### src/rtl/inst_fetch_unit.sv
// Fetch stage: owns the word-addressed PC, runs the instruction-memory
// request/ready handshake, latches the fetched word into the IR and applies
// branch/jump redirects from the control unit.
//
// Handshake: o_imem_req rises the cycle after an accepted i_fetch_req and
// stays high, with o_imem_addr stable, until a cycle in which i_imem_ready
// is high (that cycle's i_imem_rdata is captured) or until MAX_WAIT
// consecutive not-ready cycles have passed (timeout -> FAULT).
module inst_fetch_unit #(
    parameter logic [31:0] RESET_PC = 32'h0000_0000,
    parameter int          MAX_WAIT = 16
) (
    input  logic        i_clk,
    input  logic        i_rst_n,
    input  logic        i_fetch_req,
    input  logic [31:0] i_pc_plus,
    input  logic        i_redirect_valid,
    input  logic [31:0] i_redirect_pc,
    output logic [31:0] o_pc,
    output logic        o_imem_req,
    output logic [31:0] o_imem_addr,
    input  logic        i_imem_ready,
    input  logic [31:0] i_imem_rdata,
    output logic [31:0] o_ir,
    output logic        o_ir_valid,
    output logic        o_busy,
    output logic        o_fault,
    output logic [1:0]  o_state
);

    typedef enum logic [1:0] {
        S_IDLE  = 2'd0,
        S_REQ   = 2'd1,
        S_FAULT = 2'd2
    } state_e;

    // Counter only ever needs to reach MAX_WAIT-1.
    localparam int          CW       = (MAX_WAIT > 1) ? $clog2(MAX_WAIT) : 1;
    localparam logic [CW-1:0] CNT_LAST = CW'(MAX_WAIT - 1);

    state_e        state_q, state_d;
    logic [31:0]   pc_q, pc_d;
    logic [31:0]   addr_q, addr_d;
    logic [31:0]   ir_q, ir_d;
    logic          ir_valid_q, ir_valid_d;
    logic          req_q, req_d;
    logic          busy_q, busy_d;
    logic          fault_q, fault_d;
    logic [CW-1:0] cnt_q, cnt_d;
    logic          pend_q, pend_d;
    logic [31:0]   pend_pc_q, pend_pc_d;

    logic          timeout;

    // Last allowed not-ready cycle of a request.
    assign timeout = (cnt_q == CNT_LAST) && !i_imem_ready;

    // State register.
    always_ff @(posedge i_clk or negedge i_rst_n) begin
        if (!i_rst_n) begin
            state_q <= S_IDLE;
        end else begin
            state_q <= state_d;
        end
    end

    // Next-state logic; ready wins over timeout in the final allowed cycle.
    always_comb begin
        state_d = state_q;
        unique case (state_q)
            S_IDLE: begin
                if (!i_redirect_valid && i_fetch_req) state_d = S_REQ;
            end
            S_REQ: begin
                if (i_imem_ready) state_d = S_IDLE;
                else if (timeout) state_d = S_FAULT;
            end
            S_FAULT: begin
                if (i_redirect_valid) state_d = S_IDLE;
            end
            default: state_d = S_IDLE;
        endcase
    end

    // Output/datapath next values; every output is a register loaded here.
    always_comb begin
        pc_d       = pc_q;
        addr_d     = addr_q;
        ir_d       = ir_q;
        ir_valid_d = 1'b0;
        req_d      = req_q;
        busy_d     = busy_q;
        fault_d    = fault_q;
        cnt_d      = cnt_q;
        pend_d     = pend_q;
        pend_pc_d  = pend_pc_q;
        unique case (state_q)
            S_IDLE: begin
                if (i_redirect_valid) begin
                    // Redirect has priority; a simultaneous fetch is dropped.
                    pc_d = i_redirect_pc;
                end else if (i_fetch_req) begin
                    addr_d = pc_q;
                    req_d  = 1'b1;
                    busy_d = 1'b1;
                    cnt_d  = '0;
                end
            end
            S_REQ: begin
                if (i_imem_ready) begin
                    ir_d       = i_imem_rdata;
                    ir_valid_d = 1'b1;
                    req_d      = 1'b0;
                    busy_d     = 1'b0;
                    pend_d     = 1'b0;
                    // A redirect this cycle beats one stored earlier.
                    if (i_redirect_valid) pc_d = i_redirect_pc;
                    else if (pend_q)      pc_d = pend_pc_q;
                    else                  pc_d = i_pc_plus;
                end else begin
                    if (i_redirect_valid) begin
                        pend_d    = 1'b1;
                        pend_pc_d = i_redirect_pc;
                    end
                    if (timeout) begin
                        // Abandon the fetch; any stored target is discarded.
                        req_d   = 1'b0;
                        busy_d  = 1'b0;
                        fault_d = 1'b1;
                        pend_d  = 1'b0;
                    end else begin
                        cnt_d = cnt_q + 1'b1;
                    end
                end
            end
            S_FAULT: begin
                if (i_redirect_valid) begin
                    pc_d    = i_redirect_pc;
                    fault_d = 1'b0;
                end
            end
            default: ;
        endcase
    end

    // Datapath registers; reset aborts any fetch in flight.
    always_ff @(posedge i_clk or negedge i_rst_n) begin
        if (!i_rst_n) begin
            pc_q       <= RESET_PC;
            addr_q     <= RESET_PC;
            ir_q       <= '0;
            ir_valid_q <= 1'b0;
            req_q      <= 1'b0;
            busy_q     <= 1'b0;
            fault_q    <= 1'b0;
            cnt_q      <= '0;
            pend_q     <= 1'b0;
            pend_pc_q  <= '0;
        end else begin
            pc_q       <= pc_d;
            addr_q     <= addr_d;
            ir_q       <= ir_d;
            ir_valid_q <= ir_valid_d;
            req_q      <= req_d;
            busy_q     <= busy_d;
            fault_q    <= fault_d;
            cnt_q      <= cnt_d;
            pend_q     <= pend_d;
            pend_pc_q  <= pend_pc_d;
        end
    end

    assign o_pc        = pc_q;
    assign o_imem_addr = addr_q;
    assign o_ir        = ir_q;
    assign o_ir_valid  = ir_valid_q;
    assign o_imem_req  = req_q;
    assign o_busy      = busy_q;
    assign o_fault     = fault_q;
    assign o_state     = state_q;

endmodule

### config.mk
export PLATFORM = ihp-sg13g2
export DESIGN_NAME = inst_fetch_unit
export DESIGN_NICKNAME = d
export VERILOG_FILES = /design/src/rtl/inst_fetch_unit.sv
export SDC_FILE = /design/constraint.sdc
export NUM_CORES = 1
export LEC_CHECK = 0
export ABC_AREA = 1
export BUFFER_PORTS_ARGS = -buffer_cell sg13g2_buf_2
export CAP_MARGIN = 20
export CORE_MARGIN = 20
export CORE_UTILIZATION = 50
export DETAILED_ROUTE_END_ITERATION = 7
export HOLD_SLACK_MARGIN = 0.05
export PLACE_DENSITY = 0.8
export SETUP_SLACK_MARGIN = 0.4
export SKIP_LAST_GASP = 1
export SYNTH_ARGS = -nofsm -noshare
export SYNTH_HDL_FRONTEND = slang
export SYNTH_SLANG_ARGS = --single-unit
### constraint.sdc
create_clock -name i_clk -period 1.5 [get_ports i_clk]
set_clock_uncertainty 0.05 [all_clocks]
set_input_delay 0.225 -clock i_clk [delete_from_list [all_inputs] [get_ports i_clk]]
set_output_delay 0.225 -clock i_clk [all_outputs]
set_load 0.02 [all_outputs]
# Yosys cells after proc, flatten, opt, wreduce, memory -nomap -nowiden
# Cells that the tools add are included.
[word_totals] in_bits=101 output_inout_bits=102 register_bits=138
[op_classes] add_sub_neg=1 reduce_logical=19 n_mux=29 eq_ne=13 bitwise_logic=2
[ops] operator="32-bit two-way mux" count=4
[ops] operator="32-bit one-hot mux with 2 select lines" count=1
[ops] operator="4-bit two-way mux" count=4
[ops] operator="2-bit inequality test, second input constant" count=8
[ops] operator="1-bit two-way mux" count=12
[ops] operator="3-bit AND reduction" count=4
[ops] operator="2-bit two-way mux" count=4
[ops] operator="4-bit one-hot mux with 2 select lines" count=1
[ops] operator="4-bit AND reduction" count=2
[ops] operator="2-bit one-hot mux with 3 select lines" count=1
[ops] operator="2-bit nonzero test" count=3
[ops] operator="5-bit AND reduction" count=1
[ops] operator="4-bit by 1-bit adder with 4-bit output, second input constant" count=1
[ops] operator="4-bit == test, second input constant" count=1
[ops] operator="1-bit one-hot mux with 2 select lines" count=2
[ops] operator="2-bit AND reduction" count=2
[ops] operator="3-bit inequality test, second input constant" count=1
[ops] operator="3-bit nonzero test" count=1
[ops] operator="2-bit by 1-bit == test with 1-bit output, second input constant" count=1
[ops] operator="2-bit == test, second input constant" count=1
[ops] operator="1-bit logical AND" count=2
[ops] operator="1-bit zero test" count=2
[ops] operator="2-bit zero test" count=1
[ops] operator="2-bit by 1-bit inequality test with 1-bit output, second input constant" count=1
[ops] operator="other kinds (2)" count=3

# Logic depth before layout (Yosys ltp)
[depth] ltp_word=5 mapped_depth=11 mapped_depth_nobuf=7

# Least setup slack after synthesis
# OpenSTA, ideal clock, no wires.
[synth_timing] path_kind="reg2reg" startpoint="reg state_q[0], in the netlist o_state[0]" endpoint="reg pc_q[10], in the netlist o_pc[10]" setup_time_ps=119 setup_slack_ps=371 required_ps=1331 arrival_time_ps=960 stages_incl_launch_ff=12 synth_period_minus_slack_ps=1129 path_buffers=4 cell_sequence="dfrbpq_1 > buf_8 > inv_2 > nor2_2 > nand2_2 > buf_8 > o21ai_1 > buf_8 > inv_8 > buf_16 > nand2_1 > nand2_1"
[synth_between] elab_chain_len=4 elab_cells_between_ends=9 cone_classes="4 x eq/ne; 1 x mux; 4 x reduce/logical"
[synth_lines] item="from (decl)" line="41" rtl="state_e state_q, state_d;"
[synth_lines] item="from (signal assigned)" line="63" rtl="state_q <= state_d;"
[synth_lines] item="2-bit == test or 2-bit zero test (tied branches)" line="97" rtl="unique case (state_q)"
[synth_lines] item="2-bit OR reduction (no line)"
[synth_lines] item="2-bit by 1-bit inequality test with 1-bit output (no line) or 2-bit nonzero test (tied branches)"
[synth_lines] item="3-bit AND reduction (no line)"
[synth_lines] item="to (signal assigned)" line="160" rtl="pc_q <= pc_d;"
[synth_lines] item="to (decl)" line="42" rtl="logic [31:0] pc_q, pc_d;"
# Several ways; a longest one is shown, not always the timed one.
# A chain may end at the register's enable or synchronous reset.

# Worst setup path after layout
[layout_timing] startpoint="reg state_q[0], in the netlist o_state[0]" endpoint="out o_state[0]"
[layout_rtl] item="to (decl)" line="28" rtl="output logic [1:0] o_state"
# No word-level cell between the ends.

==> key figures <==
Run status
  – Status: finished, violations left
  – Violated checks: max-fanout violations

Yosys
  – Compound-Gate Fraction of Synth Area: 5.35%
  – Mux cell area share after synthesis: 10.0%
  – Seq/Total Area, Yosys: 58.5%
  – Count leader, synth: dfrbpq_1
  – Mean Syn Cell Area: 18.7 sq um
  – Mapped Nets: 718
  – Largest family of logic cells by synthesized area: simple AND/OR/NAND/NOR gates
  – Area share of the largest cell type after synthesis: 58.5%
  – Main synth FF type: dfrbpq_1
  – Most instantiated cells after synthesis: dfrbpq_1, nand2_1, o21ai_1
  – Post-synthesis xor/xnor area fraction: 0%
  – Synth area leader: dfrbpq_1
  – Cell Area, Synth: 11600 sq um
  – Simple logic cell fraction of the synthesized area: 18.5%
  – Yosys warning total: 1
  – Top cells by area, synth: dfrbpq_1, mux2_1, nand2_1
  – Cells after Synth: 617
  – Flops & latches, synth: 138
  – Post-synthesis cell type count: 21

GRT
  – Vias in the first global route: 5827
  – Largest net degree at the start of global routing: 17
  – Overall routing resource usage: 9.93%
  – Global route total overflow: 0
  – Initial antenna violation count: 0
  – First-pass GRT wire length: 41.4 mm

Timing
  – RSZ-0062 raised after global routing: yes
  – Slew @ Worst Pin: 0.237 ns
  – Fin. Hold Viols: 0
  – Endpoints failing setup: 0
  – Max frequency: 940 MHz
  – Slew margin rel.: 90.6%
  – Min Tclk post-route: 1.06 ns
  – Final period util: 70.9%
  – Max-fanout violation count: 1
  – Final Hold Slack: 0.102 ns
  – Setup_tns: 0 ns
  – Max-slew violation count: 0

Route
  – Final ANT Viol Nets: 0
  – DR pass1 iterations: 4
  – Vias per std cell: 5.57
  – Post-Route WL: 27.9 mm
  – Vias: 5564
  – # DRC: 0
  – Drt initial violations: 299
  – WL per Instance: 28.0 um

Critical path
  – Crit. End Element: output port
  – CP Max Fanout: 6
  – CP startpoint kind: register
  – Crit Reg-Reg Endpoint: o_pc[19]
  – RR Startpoint: o_state[0]
  – Crit path kind: register to output port
  – Setup crit end: o_state[0]
  – Worst-case reg-to-reg path depth: 8
  – Worst R2R Setup Slack: 0.44 ns
  – Worst path required time: 1.22 ns
  – CP startpoint: o_state[0]
  – Worst EP arrival: 0.79 ns

Clock network
  – Clock root cell: buf_8
  – CTS Buffer Depth: 3
  – CTS tree: done
  – Worst skew pair latency: 0.36 ns
  – H-tree Lvls: 5
  – Sink Count: 138
  – CTS buffer count: 49
  – Clock transition at the registers of the reported paths: 0.03 ns

Die
  – I/O pin count: 203
  – Tap Count: 0
  – Core box area: 22400 sq um
  – Initial Utilization: 51.7%
  – Num rows: 39
  – Die W: 192 um
  – Full die area: 36900 sq um
  – Die Height: 192 um

Finish
  – Area Overhead vs Synth: 42.1%
  – Proportion of layout cells with a drive suffix above 1: 32.3%
  – Final #Nets: 1092
  – ANT cells: 0
  – Post-route cell area: 16400 sq um
  – Fillers: 904

Power
  – Register share of total power: 48.6%
  – Static Leak: 539 nW
  – Sw Share: 22.2%
  – Clock power frac: 33.0%
  – Switch Pwr: 3.03 mW
  – Peak supply drop: 13.1 mV
  – P per Cell Area: 833 nW/um^2
  – Internal: 10.6 mW
  – Combinational Power Share: 18.4%

Hold path
  – Hold Path Depth: 5
  – HP Class: primary input to register

Placement
  – Hpwl dp: 19.5 mm
  – Post-DP Area: 13400 sq um
  – RePlAce Congestion: 0.567
  – I/O Buffers: 202

Run
  – Max Cap Violations: 0
## cell type report
class | instances | area [sq um] | share of cell area (%)
multi-input combinational | 400 | 3920 | 23.9
clock inverter | 10 | 54.4 | 0.331
inverter | 41 | 245 | 1.49
clock buffer | 49 | 1500 | 9.16
sequential | 138 | 6760 | 41.2
timing repair buffer | 361 | 3930 | 23.9
## placed cells by master, fill, tap and decap left out, drive strengths merged
| cell | n |
|---|---|
| a22oi | 1 |
| buf | 344 |
| o21ai | 66 |
| nand2 | 151 |
| nor3 | 2 |
| nor2 | 45 |
| dlygate4sd3 | 66 |
| a21oi | 1 |
| nor2b | 34 |
| mux2 | 64 |
| dfrbpq | 138 |
| inv | 51 |
| nand3 | 36 |
## power by group through the flow
stage	logic, mW	registers [mW]	clock network, mW
floorplan	0.985	6.99	0
global placement	2.25	6.64	0
detailed placement	2.30	6.66	0
CTS	2.45	6.64	4.51
global route	2.71	6.73	4.71
finish	2.52	6.65	4.51
## what timing repair did
action                     in CTS  in global routing
hold buffers                   66                  0
pin swaps                       1                  6
hold endpoints to repair       66                  0
setup buffers                   5                  6
setup endpoints to repair      83                 98
resized for setup              31                 34
## critical path, stage by stage, from the launching register on
cell and delay, ns:
dfrbpq_2 0.21, buf_1 0.12, buf_8 0.09
## per-stage QoR
step                cells  util (%)  setup WS [ns]  power (mW)
global placement      863      60.1          0.296        8.90
finish                999      73.5          0.436        13.7
global route          999      73.5          0.374        14.2
detailed placement    863      60.1          0.277        8.96
floorplan             617         -          0.419        7.98
CTS                   993      72.5          0.401        13.6
## flip-flops by register name, indices dropped and copies added, names as in the netlist
| register | flops |
|---|---|
| o_busy | 1 |
| o_ir_valid | 1 |
| o_state | 2 |
| o_fault | 1 |
| o_ir | 32 |
| pend_pc_q | 32 |
| cnt_q | 4 |
| o_imem_addr | 32 |
| pend_q | 1 |
| o_pc | 32 |
## metal layers
metal | vias up | wire (um) | track usage (%) | part of all wire [%]
Metal5 | - | 12 | 0 | 0.043
Metal4 | 2 | 609 | 0.293 | 2.2
Metal3 | 113 | 12700 | 16.2 | 45
Metal1 | 2876 | - | - | -
Metal2 | 2573 | 14700 | 24.1 | 52
## how the worst min path moves through the flow
stage	start	end	slack (ns)
after floorplan	pend_pc_q[10]	pend_pc_q[10]	0.22
after global placement	pend_pc_q[14]	pend_pc_q[14]	0.23
after detailed placement	pend_pc_q[12]	pend_pc_q[12]	0.23
after CTS	i_imem_ready	o_fault	0.05
after global routing	i_pc_plus[13]	o_pc[13]	0.1
final	i_pc_plus[9]	o_pc[9]	0.10
## cell families (layout without fill, tap and decap cells)
kind of cell / Yosys count / count (layout)
buffers and inverters: 79 / 461
AOI/OAI and AO/OA: 68 / 68
DFF: 138 / 138
muxes: 64 / 64
and+or+nand+nor: 268 / 268
No activity file was read; power rests on OpenSTA's default activity.
